`config.mk`:
```
export PLATFORM = ihp-sg13g2
export DESIGN_NAME = mem_access_unit
export DESIGN_NICKNAME = d
export VERILOG_FILES = /design/src/rtl/mem_pkg.sv /design/src/rtl/mem_lane_align.sv /design/src/rtl/mem_access_unit.sv
export SDC_FILE = /design/constraint.sdc
export NUM_CORES = 1
export LEC_CHECK = 0
export BUFFER_PORTS_ARGS = -buffer_cell sg13g2_buf_2
export CAP_MARGIN = 10
export CORE_UTILIZATION = 57
export CTS_BUF_LIST = sg13g2_buf_16
export DETAILED_ROUTE_END_ITERATION = 7
export GPL_TIMING_DRIVEN = 0
export PLACE_DENSITY = 0.92
export RECOVER_POWER = 25
export SLEW_MARGIN = 20
export SYNTH_ARGS = -nofsm -noshare
export SYNTH_HDL_FRONTEND = slang
export SYNTH_SLANG_ARGS = --single-unit
```
`constraint.sdc`:
```
create_clock -name clock_i -period 2.5 [get_ports clock_i]
set_input_delay 0.25 -clock clock_i [delete_from_list [all_inputs] [get_ports clock_i]]
set_output_delay 0.25 -clock clock_i [all_outputs]
set_load 0.01 [all_outputs]
```
`src/rtl/mem_pkg.sv`:
```
// Shared definitions for the MEM-stage access unit: mem_signals bit positions,
// FSM state and access-size encodings, byte-enable constants.
package mem_pkg;

    localparam int SIG_SIGN  = 5;
    localparam int SIG_READ  = 4;
    localparam int SIG_WRITE = 3;
    localparam int SIG_WORD  = 2;
    localparam int SIG_HALF  = 1;
    localparam int SIG_BYTE  = 0;

    typedef enum logic [1:0] {
        ST_IDLE   = 2'd0,
        ST_ACCESS = 2'd1,
        ST_RESP   = 2'd2
    } state_t;

    typedef enum logic [1:0] {
        SZ_BYTE = 2'd0,
        SZ_HALF = 2'd1,
        SZ_WORD = 2'd2
    } size_t;

    localparam logic [3:0] BE_WORD    = 4'b1111;
    localparam logic [3:0] BE_HALF_LO = 4'b0011;
    localparam logic [3:0] BE_HALF_HI = 4'b1100;
    localparam logic [3:0] BE_BYTE0   = 4'b0001;

    // Word beats half beats byte; an empty size field is treated as a word.
    function automatic size_t decode_size(input logic [5:0] sig);
        if (sig[SIG_WORD]) return SZ_WORD;
        if (sig[SIG_HALF]) return SZ_HALF;
        if (sig[SIG_BYTE]) return SZ_BYTE;
        return SZ_WORD;
    endfunction

endpackage

```
`src/rtl/mem_lane_align.sv`:
```
// Little-endian lane handling: store replication and byte enables on the way out,
// lane select plus sign/zero extension on the way back.
module mem_lane_align
    import mem_pkg::*;
#(
    parameter int NB_DATA = 32
) (
    input  logic [1:0]         i_st_size,
    input  logic [1:0]         i_st_addr_lo,
    input  logic [NB_DATA-1:0] i_st_data,
    output logic [3:0]         o_be,
    output logic [NB_DATA-1:0] o_wdata,
    input  logic [1:0]         i_ld_size,
    input  logic               i_ld_sign,
    input  logic [1:0]         i_ld_addr_lo,
    input  logic [NB_DATA-1:0] i_rdata,
    output logic [NB_DATA-1:0] o_ld_data
);

    logic [7:0]  w_ld_byte;
    logic [15:0] w_ld_half;

    always_comb begin
        o_be    = BE_WORD;
        o_wdata = i_st_data;
        case (i_st_size)
            SZ_BYTE: begin
                o_be    = BE_BYTE0 << i_st_addr_lo;
                o_wdata = {(NB_DATA/8){i_st_data[7:0]}};
            end
            SZ_HALF: begin
                o_be    = i_st_addr_lo[1] ? BE_HALF_HI : BE_HALF_LO;
                o_wdata = {(NB_DATA/16){i_st_data[15:0]}};
            end
            default: ;
        endcase
    end

    always_comb begin
        w_ld_byte = i_rdata[{i_ld_addr_lo, 3'b000} +: 8];
        w_ld_half = i_ld_addr_lo[1] ? i_rdata[31:16] : i_rdata[15:0];
        o_ld_data = i_rdata;
        case (i_ld_size)
            SZ_BYTE: o_ld_data = {{(NB_DATA-8){i_ld_sign & w_ld_byte[7]}}, w_ld_byte};
            SZ_HALF: o_ld_data = {{(NB_DATA-16){i_ld_sign & w_ld_half[15]}}, w_ld_half};
            default: ;
        endcase
    end

endmodule

```
`src/rtl/mem_access_unit.sv`:
```
// MEM-stage load/store controller: IDLE -> ACCESS -> RESP over a req/ack data memory.
// Define MEM_ALIGN_CHECK_EN to trap misaligned half/word accesses instead of issuing them.
module mem_access_unit
    import mem_pkg::*;
#(
    parameter int NB_DATA        = 32,
    parameter int NB_ADDR        = 32,
    parameter int NB_MEM_SIGNALS = 6
) (
    input  logic                      clock_i,
    input  logic                      reset_i,
    input  logic                      valid_i,
    input  logic [NB_MEM_SIGNALS-1:0] mem_signals_i,
    input  logic [NB_ADDR-1:0]        addr_i,
    input  logic [NB_DATA-1:0]        store_data_i,
    output logic                      stall_o,
    output logic [NB_DATA-1:0]        load_data_o,
    output logic                      load_valid_o,
    output logic                      misalign_o,
    output logic                      mem_req_o,
    output logic                      mem_we_o,
    output logic [NB_ADDR-1:0]        mem_addr_o,
    output logic [NB_DATA-1:0]        mem_wdata_o,
    output logic [3:0]                mem_be_o,
    input  logic                      mem_ack_i,
    input  logic [NB_DATA-1:0]        mem_rdata_i
);

    state_t              r_state;
    state_t              w_next_state;
    logic                r_sign;
    logic                r_read;
    logic                r_misalign;
    size_t               r_size;
    logic [1:0]          r_addr_lo;
    logic [NB_ADDR-1:0]  r_addr;
    logic [NB_DATA-1:0]  r_wdata;
    logic [3:0]          r_be;
    logic [NB_DATA-1:0]  r_load_data;

    logic                w_start;
    logic                w_misalign;
    logic                w_stall;
    size_t               w_size;
    logic [3:0]          w_be;
    logic [NB_DATA-1:0]  w_wdata;
    logic [NB_DATA-1:0]  w_ld_data;

    assign w_start = valid_i & (mem_signals_i[SIG_READ] ^ mem_signals_i[SIG_WRITE]);
    assign w_size  = decode_size(mem_signals_i);

`ifdef MEM_ALIGN_CHECK_EN
    assign w_misalign = ((w_size == SZ_HALF) && addr_i[0]) ||
                        ((w_size == SZ_WORD) && (addr_i[1:0] != 2'b00));
`else
    assign w_misalign = 1'b0;
`endif

    mem_lane_align #(.NB_DATA(NB_DATA)) u_lane_align (
        .i_st_size    (w_size),
        .i_st_addr_lo (addr_i[1:0]),
        .i_st_data    (store_data_i),
        .o_be         (w_be),
        .o_wdata      (w_wdata),
        .i_ld_size    (r_size),
        .i_ld_sign    (r_sign),
        .i_ld_addr_lo (r_addr_lo),
        .i_rdata      (mem_rdata_i),
        .o_ld_data    (w_ld_data)
    );

    always_comb begin
        w_next_state = r_state;
        w_stall      = 1'b0;
        case (r_state)
            ST_IDLE: begin
                if (w_start) begin
                    w_stall      = 1'b1;
                    w_next_state = w_misalign ? ST_RESP : ST_ACCESS;
                end
            end
            ST_ACCESS: begin
                w_stall = 1'b1;
                if (mem_ack_i) w_next_state = ST_RESP;
            end
            ST_RESP:  w_next_state = ST_IDLE;
            default:  w_next_state = ST_IDLE;
        endcase
    end

    // Handshake: mem_req_o rises in the first ACCESS cycle and stays high with
    // unchanged we/addr/wdata/be until the edge on which mem_ack_i is sampled high.
    always_ff @(posedge clock_i) begin
        if (reset_i) begin
            r_state     <= ST_IDLE;
            r_sign      <= 1'b0;
            r_read      <= 1'b0;
            r_misalign  <= 1'b0;
            r_size      <= SZ_WORD;
            r_addr_lo   <= 2'b00;
            r_addr      <= '0;
            r_wdata     <= '0;
            r_be        <= 4'b0000;
            r_load_data <= '0;
        end else begin
            r_state <= w_next_state;
            if ((r_state == ST_IDLE) && w_start) begin
                r_sign     <= mem_signals_i[SIG_SIGN];
                r_read     <= mem_signals_i[SIG_READ];
                r_misalign <= w_misalign;
                r_size     <= w_size;
                r_addr_lo  <= addr_i[1:0];
                r_addr     <= {addr_i[NB_ADDR-1:2], 2'b00};
                r_wdata    <= w_wdata;
                r_be       <= w_be;
            end
            if ((r_state == ST_ACCESS) && mem_ack_i && r_read) begin
                r_load_data <= w_ld_data;
            end
        end
    end

    assign stall_o      = w_stall;
    assign load_data_o  = r_load_data;
    assign load_valid_o = (r_state == ST_RESP) && r_read && !r_misalign;
    assign mem_req_o    = (r_state == ST_ACCESS);
    assign mem_we_o     = (r_state == ST_ACCESS) && !r_read;
    assign mem_addr_o   = r_addr;
    assign mem_wdata_o  = r_wdata;
    assign mem_be_o     = r_be;

`ifdef MEM_ALIGN_CHECK_EN
    assign misalign_o = (r_state == ST_RESP) && r_misalign;
`else
    assign misalign_o = 1'b0;
`endif

endmodule

```
==> metrics.md, run 1 <==
| Metric | Value |
|---|---|
| Routability cong. | approximately 0.58 |
| CTS Sinks | 106 |
| Buffers plus inverters on the worst setup path | 5 |
| Slowest CP cell | buf_1 |
| Post-CTS resize count | 0 |
| Reg power frac | 54.8% |
| Vias per cell | about 5.8 |
| Initial antenna violation count | 0 |
| Max IR drop VDD | between 7 and 8 mV |
| Clock buffer depth | 2 |
| PortBufs | slightly above 200 |
| Ports | approximately 210 |
| Initial Util | approximately three fifths |
| R2R cell count | 9 |
| Clock power share | roughly a third |
| Worst R2R Start | r_state[0]$_SDFFE_PP0P_ |
| CTS tree | done |
| Fin Setup TNS | 0 ns |
| Final ANT Viol Nets | 0 |
| Netlist cell types | 35 |
| Hold Buf Count CTS | 0 |
| Worst endpoint required time | ~2.6 ns |
| CP Max Fanout | 8 |
| Postcts setup bufs | 0 |
| Seq cells post-synth | approximately 110 |
| GR Overflow Total | 0 |
| DRC | 0 |
| Outcome | finished, violations left |
| DRT Wirelength | around 28000 um |
| Pin count of the biggest net entering global routing | 17 |
| CTS clock-pin slew for the worst setup and hold paths | approximately 0.030 ns |
| Final setup vio count | 0 |
| Crit path from | r_state[0]$_SDFFE_PP0P_ |
| Slew margin rel. | about 86% |
| Largest cells by area after synthesis | dfrbpq_1 (48%), a21oi_1 (7.5%), nand2_1 (5.8%) |
| Failing checks | max-fanout violations |
| CP peak stage delay | approximately 0.29 ns |
| Top FF cell, synth | dfrbpq_1 |
| WHS Endpoint | mem_addr_o[18]$_SDFFE_PP0P_ |
| Global-route wire length before repair | 42500 um |
| Core Region | about 0.019 mm^2 |
| Hold_sp | addr_i[18] |
| Worst Setup Path Type | flip-flop to flip-flop |
| Internal Power | roughly 3600 uW |
| Max Freq | approximately 0.62 GHz |
| Ranking of synthesized cells by instance count | dfrbpq_1 (106), a21oi_1 (90), nand2_1 (87) |
| WL per Instance | roughly 27 um |
| Final core occ | just under 80% |
| Tap Count | 0 |
| PwrDens | ~300 mW/mm^2 |
| Cell with the most instances after synthesis | dfrbpq_1 |
| Gate Count Post-Synth | 649 |
| Clk Tree Root Cell | buf_16 |
| Vias in the first global route | 6057 |
| Final Cycle Share | ~64% |
| Sw Ratio | a little under a fifth |
| N_diodes | 0 |
| CP cell instances | nor2_2 -> and3_1 -> buf_8 -> buf_16 -> buf_1 -> buf_16 -> buf_1 -> nand2_2 -> a21oi_2 |
| Starting DRT DRC Count | a little under 400 |
| Die footprint | 0.0300 mm^2 |
| Hold Path Class | input port to flip-flop |
| Yosys warnings | 1 |
| Yosys top cell by area | dfrbpq_1 |
| Worst path top cell family by delay | buffers and inverters |
| Syn Area/Cell | around 17 um^2 |
| Synthesized area | 0.0109 mm^2 |
| Static Leakage | between 0.3 and 0.4 uW |
| Min-Delay Path Depth | 3 |
| Sequential share of the synthesized area | between 40% and 50% |
| Post-route cell area | ~0.015 mm^2 |
| Layout net count | 1138 |
| Reg-to-Reg End | mem_addr_o[26]$_SDFFE_PP0P_ |
| Max-fanout violation count | 1 |
| Worst Path Arrival | around 1.7 ns |
| Placed Area | roughly 0.014 mm^2 |
| Worst clock skew | around 0.0042 ns |
| Critical Path Start Type | flip-flop |
| Post-DP HPWL | between 20000 and 25000 um |
| Ratio of cells with drive above 1 in the final layout | 27.0% |
| Worst setup margin | between 0.8 and 0.9 ns |
| Detailed-route via count | 6014 |
| Setup crit end kind | flip-flop |
| Minimum clock period | between 1.5 and 2 ns |
| Overall power | approximately 4400 uW |
| Comb pwr share | between 10% and 20% |
| TritonCTS Buffers | 17 |
| Num rows | 36 |
| Max-cap violations | 0 |
| Die Width | roughly 170 um |
| Worst Tran Pin Value | roughly 0.36 ns |
| Unrepaired setup endpoints after global routing | false |
| Final Hold Vio Count | 0 |
| DIE HEIGHT | 173 um |
| First-pass iteration count of the detailed router | 5 |
| Max-slew violation count | 0 |
| Switching power | 821 uW |
| Post-synth top area share | about 48% |
| Clock Latency Late Sink | roughly 0.21 ns |
| Placement Setup Slack | about 0.75 ns |
| Overall routing resource usage | around an eighth |
| Setup slack, reg-to-reg | 0.89 ns |
| Htree depth | 4 |
| Synthesis-to-layout area growth | 34.2% |
[power by group through the flow]
stage / Sequential, uW / Combinational, uW / Clock, uW
2_1_floorplan: 2470 / 278 / 0
3_3_place_gp: 2450 / 484 / 0
3_5_place_dp: 2450 / 519 / 0
4_1_cts: 2440 / 525 / 1500
5_1_grt: 2440 / 568 / 1560
6_report: 2440 / 525 / 1490
[per-stage QoR]
stage          hold slack (ns)  instances
2_1_floorplan            0.276        756
3_3_place_gp             0.286        960
3_5_place_dp             0.291       1013
4_1_cts                  0.187       1036
5_1_grt                  0.192       1036
6_report                 0.202       1036
[registers in the layout, indices dropped and copies added, names as in the netlist]
register and flops:
load_data_o 32, r_state 2, mem_wdata_o 32, r_size 2
r_sign 1, mem_be_o 4, r_addr_lo 2, mem_addr_o 30
r_read 1
[worst min-delay path: stages]
cell and delay [ns]:
buf_2 0.06, nand2_2 0.03, a21oi_2 0.04
[final cells by class]
| cell class | instances | area [um^2] |
|---|---|---|
| buffer | 65 | 1100 |
| clock buffer | 17 | 771 |
| clock inverter | 6 | 32.7 |
| fill | 811 | 4140 |
| inverter | 24 | 138 |
| multi-input combinational | 452 | 4430 |
| sequential | 106 | 5190 |
| tie | 109 | 791 |
| timing repair buffer | 257 | 2140 |
[logic make-up after synthesis]
logic type / share of synthesized area, %
multiplexers: 0.350
buffers and inverters: 11.4
other: 0.133
AO/OA/AOI/OAI: 20.4
flip-flops: 47.7
AND/OR/NAND/NOR: 19.9
XOR/XNOR: 0.133
[metal layers]
layer   vias up  wire length (um)  global-route usage, %  part of all wire [%]
Metal1     2991                 -                      -                     -
Metal2     2717             14100                   31.9                    50
Metal5        -                 2                      0                0.0071
Metal3      304             12200                   18.9                    43
Metal4        2              1930                  0.509                   6.8
[worst max-delay path by stage]
stage	cells past startpoint	endpoint	slack [ns]
2_1_floorplan	7	mem_addr_o[11]$_SDFFE_PP0P_	1.53
3_3_place_gp	7	stall_o	1.33
3_5_place_dp	10	mem_addr_o[22]$_SDFFE_PP0P_	0.75
4_1_cts	9	mem_addr_o[22]$_SDFFE_PP0P_	0.87
5_1_grt	9	mem_addr_o[22]$_SDFFE_PP0P_	0.77
6_report	9	mem_addr_o[26]$_SDFFE_PP0P_	0.89
[cell usage in the layout (no fill, tap or decap), types with 4 or more instances in the layout]
cell type and n:
buf_2 166, buf_1 121, dfrbpq_1 106, tiehi 106, a21oi_1 90, nand2_1 87, o21ai_1 68, a21oi_2 31
inv_1 28, nor3_1 28, a221oi_1 23, nor2_1 22, buf_8 22, buf_16 22, nand2_2 22, and3_1 19
nand3b_1 16, nand3_1 14, nand2b_1 14, buf_4 8, nand4_1 4
No activity file was read; power rests on OpenSTA's default activity.
==> run 2, diff against run 1 <==
- ABC_AREA: not set -> 1
- CORE_UTILIZATION: 57 -> 52
- PLACE_DENSITY: 0.92 -> 0.86
- clock period: 2.5 -> 1.6 ns (I/O delays scaled with it)
==> metrics.md, run 2 <==
| Metric | Value |
|---|---|
| Post-DP HPWL | 21900 um (was 23100 um) |
| Htree depth | 4 (unchanged) |
| Slew margin rel. | 89.0% (was 85.5%) |
| DRT Wirelength | 26400 um (was 28300 um) |
| Max-slew violation count | 0 (unchanged) |
| Yosys warnings | 1 (unchanged) |
| Initial antenna violation count | 0 (unchanged) |
| WL per Instance | 25.4 um (was 27.3 um) |
| CP Max Fanout | 8 (unchanged) |
| Final hold slack | 0.133 ns (was 0.202 ns) |
| Static Leakage | 0.444 uW (was 0.368 uW) |
| Clk Tree Root Cell | buf_16 (unchanged) |
| Ranking of synthesized cells by instance count | a21oi_1 (124), o21ai_1 (110), dfrbpq_1 (106) (was dfrbpq_1 (106), a21oi_1 (90), nand2_1 (87)) |
| PwrDens | 485 mW/mm^2 (was 305 mW/mm^2) |
| Die footprint | 0.0311 mm^2 (was 0.0300 mm^2) |
| Finished Layout Cells | 1041 (was 1036) |
| Final ANT Viol Nets | 0 (unchanged) |
| Top FF cell, synth | dfrbpq_1 (unchanged) |
| Vias per cell | 5.37 (was 5.81) |
| Final Hold Vio Count | 0 (unchanged) |
| Most frequent cells in the layout | buf_2 (164), a21oi_1 (124), inv_1 (110), o21ai_1 (110) (was buf_2 (166), buf_1 (121), dfrbpq_1 (106), tiehi (106), a21oi_1 (90)) |
| Sequential share of the synthesized area | 49.9% (was 47.7%) |
| DIE HEIGHT | 176 um (was 173 um) |
| Vias in the first global route | 5673 (was 6057) |
| Detailed-route via count | 5593 (was 6014) |
| Final setup vio count | 0 (unchanged) |
| Worst endpoint required time | 1.69 ns (was 2.58 ns) |
| Seq cells post-synth | 106 (unchanged) |
| N_diodes | 0 (unchanged) |
| DRC | 0 (unchanged) |
| CTS tree | done (unchanged) |
| Pin count of the biggest net entering global routing | 17 (unchanged) |
| Post-Place Cells | 1016 (was 1013) |
| CTS clock-pin slew for the worst setup and hold paths | 0.03 ns (about the same) |
| Setup crit end kind | flip-flop (unchanged) |
| Max-cap violations | 0 (unchanged) |
| Syn Area/Cell | 15.8 um^2 (was 16.8 um^2) |
| FF+latch area | 0.00519 mm^2 (unchanged) |
| Commonest non-fill, non-tap cell in the layout | buf_2 (unchanged) |
| PortBufs | 206 (was 204) |
| Core Region | 0.0197 mm^2 (was 0.0187 mm^2) |
| Tap Count | 0 (unchanged) |
| Max IR drop VDD | 19.3 mV (was 7.65 mV) |
| Routability cong. | 0.590 (was 0.576) |
| Minimum clock period | 1.48 ns (was 1.61 ns) |
| Ratio of cells with drive above 1 in the final layout | 26.3% (was 27.0%) |
| CTS Sinks | 106 (unchanged) |
| Cell with the most instances after synthesis | a21oi_1 (was dfrbpq_1) |
| Failing checks | max-fanout violations (unchanged) |
| GR Overflow Total | 0 (unchanged) |
| Fillers | 963 (was 811) |
| Worst Path Arrival | 1.57 ns (was 1.69 ns) |
| Worst clock skew | 0.00618 ns (was 0.00423 ns) |
| Max Freq | 0.674 GHz (was 0.622 GHz) |
| Synthesis-to-layout area growth | 35.9% (was 34.2%) |
| Outcome | finished, violations left (unchanged) |
| Gate Count Post-Synth | 658 (was 649) |
| Num rows | 37 (was 36) |
| Critical Path Start Type | flip-flop (unchanged) |
| Netlist cell types | 33 (was 35) |
| Worst Setup Path Type | flip-flop to flip-flop (unchanged) |
| Die Width | 176 um (was 173 um) |
| Initial Util | 52.7% (was 58.1%) |
| Synthesized area | 0.0104 mm^2 (was 0.0109 mm^2) |
| Yosys top cell by area | dfrbpq_1 (unchanged) |
| Clock Latency Late Sink | 0.21 ns (about the same) |
| Final Cycle Share | 92.7% (was 64.3%) |
| Layout net count | 1143 (was 1138) |
| Hold Buf Count CTS | 0 (unchanged) |
| Largest cells by area after synthesis | dfrbpq_1 (50%), a21oi_1 (11%), o21ai_1 (9.6%) (was dfrbpq_1 (48%), a21oi_1 (7.5%), nand2_1 (5.8%)) |
| TritonCTS Buffers | 17 (unchanged) |
| Worst Tran Pin Value | 0.276 ns (was 0.363 ns) |
| Multi-input gate area | 0.00374 mm^2 (was 0.00443 mm^2) |
| Overall power | 6860 uW (was 4450 uW) |
| First-pass iteration count of the detailed router | 5 (unchanged) |
| Ports | 211 (unchanged) |
| Post-synth top area share | 49.9% (was 47.7%) |
| Hold Path Class | input port to flip-flop (unchanged) |
| Global-route wire length before repair | 39400 um (was 42500 um) |
| Max-fanout violation count | 1 (unchanged) |
| Overall routing resource usage | 11.4% (was 12.4%) |
| Starting DRT DRC Count | 356 (was 393) |
| Clock buffer depth | 2 (unchanged) |
[run 2: area by class of cell]
| type | count | share of cell area (%) |
|---|---|---|
| Multi-Input combinational cell | 390 | 26.4 |
| Buffer | 48 | 5.75 |
| Clock buffer | 17 | 5.46 |
| Timing Repair Buffer | 253 | 15.2 |
| Tie cell | 109 | 5.60 |
| Sequential cell | 106 | 36.7 |
| Inverter | 112 | 4.62 |
| Clock inverter | 6 | 0.231 |
[run 2: final timing paths]
| kind | startpoint | endpoint | slack (ns) | depth (start not counted) |
|---|---|---|---|---|
| min reg2reg | mem_addr_o[26]$_SDFFE_PP0P_ | mem_addr_o[26]$_SDFFE_PP0P_ | 0.28 | 2 |
| max reg2reg | r_state[1]$_SDFFE_PP0P_ | load_data_o[4]$_SDFFE_PP0P_ | 0.12 | 10 |
| max | r_state[1]$_SDFFE_PP0P_ | load_data_o[4]$_SDFFE_PP0P_ | 0.12 | 10 |
| min | store_data_i[10] | mem_wdata_o[10]$_SDFFE_PP0P_ | 0.13 | 3 |
[run 2: logic make-up (layout without fill, tap and decap cells)]
logic type	after synthesis	in the layout	share of synthesized area, %
AO/OA/AOI/OAI	249	249	22.1
flip-flops	106	106	49.9
XOR/XNOR	1	1	0.140
other	2	109	0.140
AND/OR/NAND/NOR	140	140	13.6
buffers and inverters	160	436	14.1
[run 2: what timing repair did]
item / CTS / global route
pin swaps: 0 / 3
resized for setup: 3 / 1
endpoints found under the setup margin: 4 / 3
setup buffers: 0 / 2
[run 2: where the power goes]
part / switching [uW] / total [uW] / internal [uW]
Sequential: 52.0 / 3840 / 3790
Combinational: 418 / 723 / 304
Clock: 753 / 2300 / 1540
[run 2: routing by layer]
metal	routed length, um	GRT usage, %	vias to the layer above	share of wire [%]
Metal1	-	-	2899	-
Metal2	13500	29.3	2459	51
Metal3	11100	16.9	229	42
Metal4	1780	0.901	6	6.7
Metal5	42	0	-	0.16
[run 2: per-stage QoR]
stage	TNS [ns]	instance area (um^2)	util [%]	worst slack, ns
final	0	14100	71.6	0.117
after detailed placement	-0.0299	13400	67.8	-0.0299
after global placement	0	13000	66.1	0.490
after global routing	-0.000232	14100	71.6	-0.000232
after CTS	0	14200	71.9	0.00830
after floorplan	0	11200	-	0.662
[run 2: worst max-delay path: stages (launching register included)]
cell and delay [ns]:
dfrbpq_1 0.20, inv_4 0.03, nand2_2 0.08, nor3_2 0.15, buf_2 0.12, inv_4 0.03, buf_1 0.17, buf_4 0.13
buf_1 0.19, a21oi_1 0.15, a21oi_1 0.10
==> run 3, diff against run 2 <==
- REMOVE_ABC_BUFFERS: not set -> 1
==> metrics.md, run 3 (synthesized netlist as in run 2, its figures left out) <==
| Metric | Value |
|---|---|
| Max-slew violation count | 0 (unchanged) |
| Ratio of cells with drive above 1 in the final layout | 25.4% (was 26.3%) |
| Worst clock skew | 0.00553 ns (was 0.00618 ns) |
| Synthesis-to-layout area growth | 30.3% (was 35.9%) |
| PortBufs | 207 (was 206) |
| Outcome | finished, violations left (unchanged) |
| Unrepaired setup endpoints after global routing | false |
| CTS Sinks | 106 (unchanged) |
| Post-DP HPWL | 20500 um (was 21900 um) |
| Overall routing resource usage | 10.7% (was 11.4%) |
| CP peak stage delay | 0.25 ns (was 0.20 ns) |
| CTS tree | done (unchanged) |
| Global-route wire length before repair | 37500 um (was 39400 um) |
| Max Freq | 0.674 GHz (about the same) |
| Ports | 211 (unchanged) |
| Slowest CP cell | dfrbpq_1 (unchanged) |
| Setup crit end kind | flip-flop (unchanged) |
| Num rows | 37 (unchanged) |
| DRC | 0 (unchanged) |
| Buffers plus inverters on the worst setup path | 5 (was 6) |
| Minimum clock period | 1.48 ns (about the same) |
| Switching power | 1210 uW (was 1220 uW) |
| Static Leakage | 0.454 uW (was 0.444 uW) |
| Clock buffer depth | 2 (unchanged) |
| Pin count of the biggest net entering global routing | 17 (unchanged) |
| TritonCTS Buffers | 17 (unchanged) |
| Final Cycle Share | 92.7% (about the same) |
| Commonest non-fill, non-tap cell in the layout | buf_2 (unchanged) |
| Sw Ratio | 17.9% (was 17.8%) |
| Core Region | 0.0197 mm^2 (unchanged) |
| DIE HEIGHT | 176 um (unchanged) |
| CP cell instances | inv_8 -> buf_2 -> buf_2 -> nand2_1 -> a21oi_1 -> and2_1 -> buf_4 -> buf_4 -> nor3_1 -> nor2b_1 (was inv_4 -> nand2_2 -> nor3_2 -> buf_2 -> inv_4 -> buf_1 -> buf_4 -> buf_1 -> a21oi_1 -> a21oi_1) |
| Worst Setup Path Type | flip-flop to flip-flop (unchanged) |
| Final ANT Viol Nets | 0 (unchanged) |
| Worst Path Arrival | 1.58 ns (was 1.57 ns) |
| Critical Path Start Type | flip-flop (unchanged) |
| Clk Tree Root Cell | buf_16 (unchanged) |
| Fin Setup TNS | 0 ns (unchanged) |
| Max IR drop VDD | 10.6 mV (was 19.3 mV) |
| Die footprint | 0.0311 mm^2 (unchanged) |
| FF+latch area | 0.00519 mm^2 (unchanged) |
| Detailed-route via count | 5427 (was 5593) |
| GR Overflow Total | 0 (unchanged) |
| Fillers | 1045 (was 963) |
| Max-fanout violation count | 1 (unchanged) |
| Worst endpoint required time | 1.69 ns (about the same) |
| Final setup vio count | 0 (unchanged) |
| Vias in the first global route | 5482 (was 5673) |
| Htree depth | 4 (unchanged) |
| WL per Instance | 24.7 um (was 25.4 um) |
| CP Max Fanout | 8 (unchanged) |
| Die Width | 176 um (unchanged) |
| Hold Path Class | input port to flip-flop (unchanged) |
| Max-cap violations | 0 (unchanged) |
| Reg power frac | 56.5% (was 56.0%) |
| Comb pwr share | 9.4% (was 10.5%) |
| N_diodes | 0 (unchanged) |
| Starting DRT DRC Count | 301 (was 356) |
| Tap Count | 0 (unchanged) |
| Clock power share | 34.1% (was 33.5%) |
| Setup slack, reg-to-reg | 0.12 ns (about the same) |
| Vias per cell | 5.33 (was 5.37) |
| Clock Latency Late Sink | 0.21 ns (about the same) |
| DRT Wirelength | 25200 um (was 26400 um) |
| Postcts setup bufs | 0 (unchanged) |
| Multi-input gate area | 0.00374 mm^2 (unchanged) |
| Layout net count | 1120 (was 1143) |
| Final hold slack | 0.131 ns (was 0.133 ns) |
| Internal Power | 5580 uW (was 5640 uW) |
| Most frequent cells in the layout | buf_2 (176), a21oi_1 (124), inv_1 (110), o21ai_1 (110) (was buf_2 (164), a21oi_1 (124), inv_1 (110), o21ai_1 (110)) |
| Worst path top cell family by delay | buffers and inverters (unchanged) |
| First-pass iteration count of the detailed router | 4 (was 5) |
| Routability cong. | 0.564 (was 0.590) |
| Failing checks | max-fanout violations (unchanged) |
| Initial antenna violation count | 0 (unchanged) |
| CTS clock-pin slew for the worst setup and hold paths | 0.03 ns (about the same) |
| Worst Tran Pin Value | 0.332 ns (was 0.276 ns) |
| Slew margin rel. | 86.8% (was 89.0%) |
| PwrDens | 502 mW/mm^2 (was 485 mW/mm^2) |
| Initial Util | 52.7% (unchanged) |
| Final Hold Vio Count | 0 (unchanged) |
[run 3: cell count changes in the layout (fill, tap and decap cells not counted), sizes merged]
cell	change
buf	-22
dlygate4sd2	-1
[run 3: path summary, 6_finish.rpt]
path	startpoint	endpoint	cells after the start
max	r_size[1]$_SDFFE_PP1P_	load_data_o[16]$_SDFFE_PP0P_	10
min	store_data_i[13]	mem_wdata_o[13]$_SDFFE_PP0P_	3
max reg2reg	r_size[1]$_SDFFE_PP1P_	load_data_o[16]$_SDFFE_PP0P_	10
min reg2reg	mem_wdata_o[6]$_SDFFE_PP0P_	mem_wdata_o[6]$_SDFFE_PP0P_	2
[run 3: worst min-delay path, stage by stage]
cell and delay (ns):
buf_2 0.06, nand2_1 0.04, a21oi_1 0.05
[run 3: power by group through the flow]
stage          Sequential, uW  Combinational, uW  Clock (uW)
2_1_floorplan            3890                272           0
3_3_place_gp             3870                597           0
3_5_place_dp             3870                635           0
4_1_cts                  3840                643        2360
5_1_grt                  3850                711        2450
6_report                 3840                641        2320
[run 3: metal layers]
metal / wire length, um / share of wire (%) / GRT usage, % / vias up
Metal4: 1090 / 4.3 / 0.203 / 0
Metal5: 0 / 0 / 0 / -
Metal3: 10300 / 41 / 15.3 / 148
Metal2: 13800 / 55 / 28.9 / 2438
Metal1: - / - / - / 2841
[run 3: timing repair]
item	CTS	global route
setup endpoints to repair	48	51
gates resized for setup	14	17
hold buffers	0	0
endpoints found under the hold margin	0	0
pin swaps	0	0
[run 3: metrics by stage]
stage                     cell area [um^2]  instances  power, uW  setup slack [ns]  util, %
after floorplan                      10400        717       4160            -0.941        -
after global placement               12200        924       4470             -1.90     62.0
after CTS                            13600       1018       6840           0.00734     68.9
final                                13600       1018       6800             0.116     68.7
after detailed placement             12800        995       4500            -0.418     64.7
after global routing                 13600       1018       7010            0.0232     68.7
[run 3: layout make-up]
class                           instances  share of cell area [%]
Sequential cell                       106                    38.3
Multi-Input combinational cell        390                    27.6
Timing Repair Buffer                  278                    17.5
Tie cell                              109                    5.84
Clock buffer                           17                    5.69
Inverter                              112                    4.82
Clock inverter                          6                   0.241
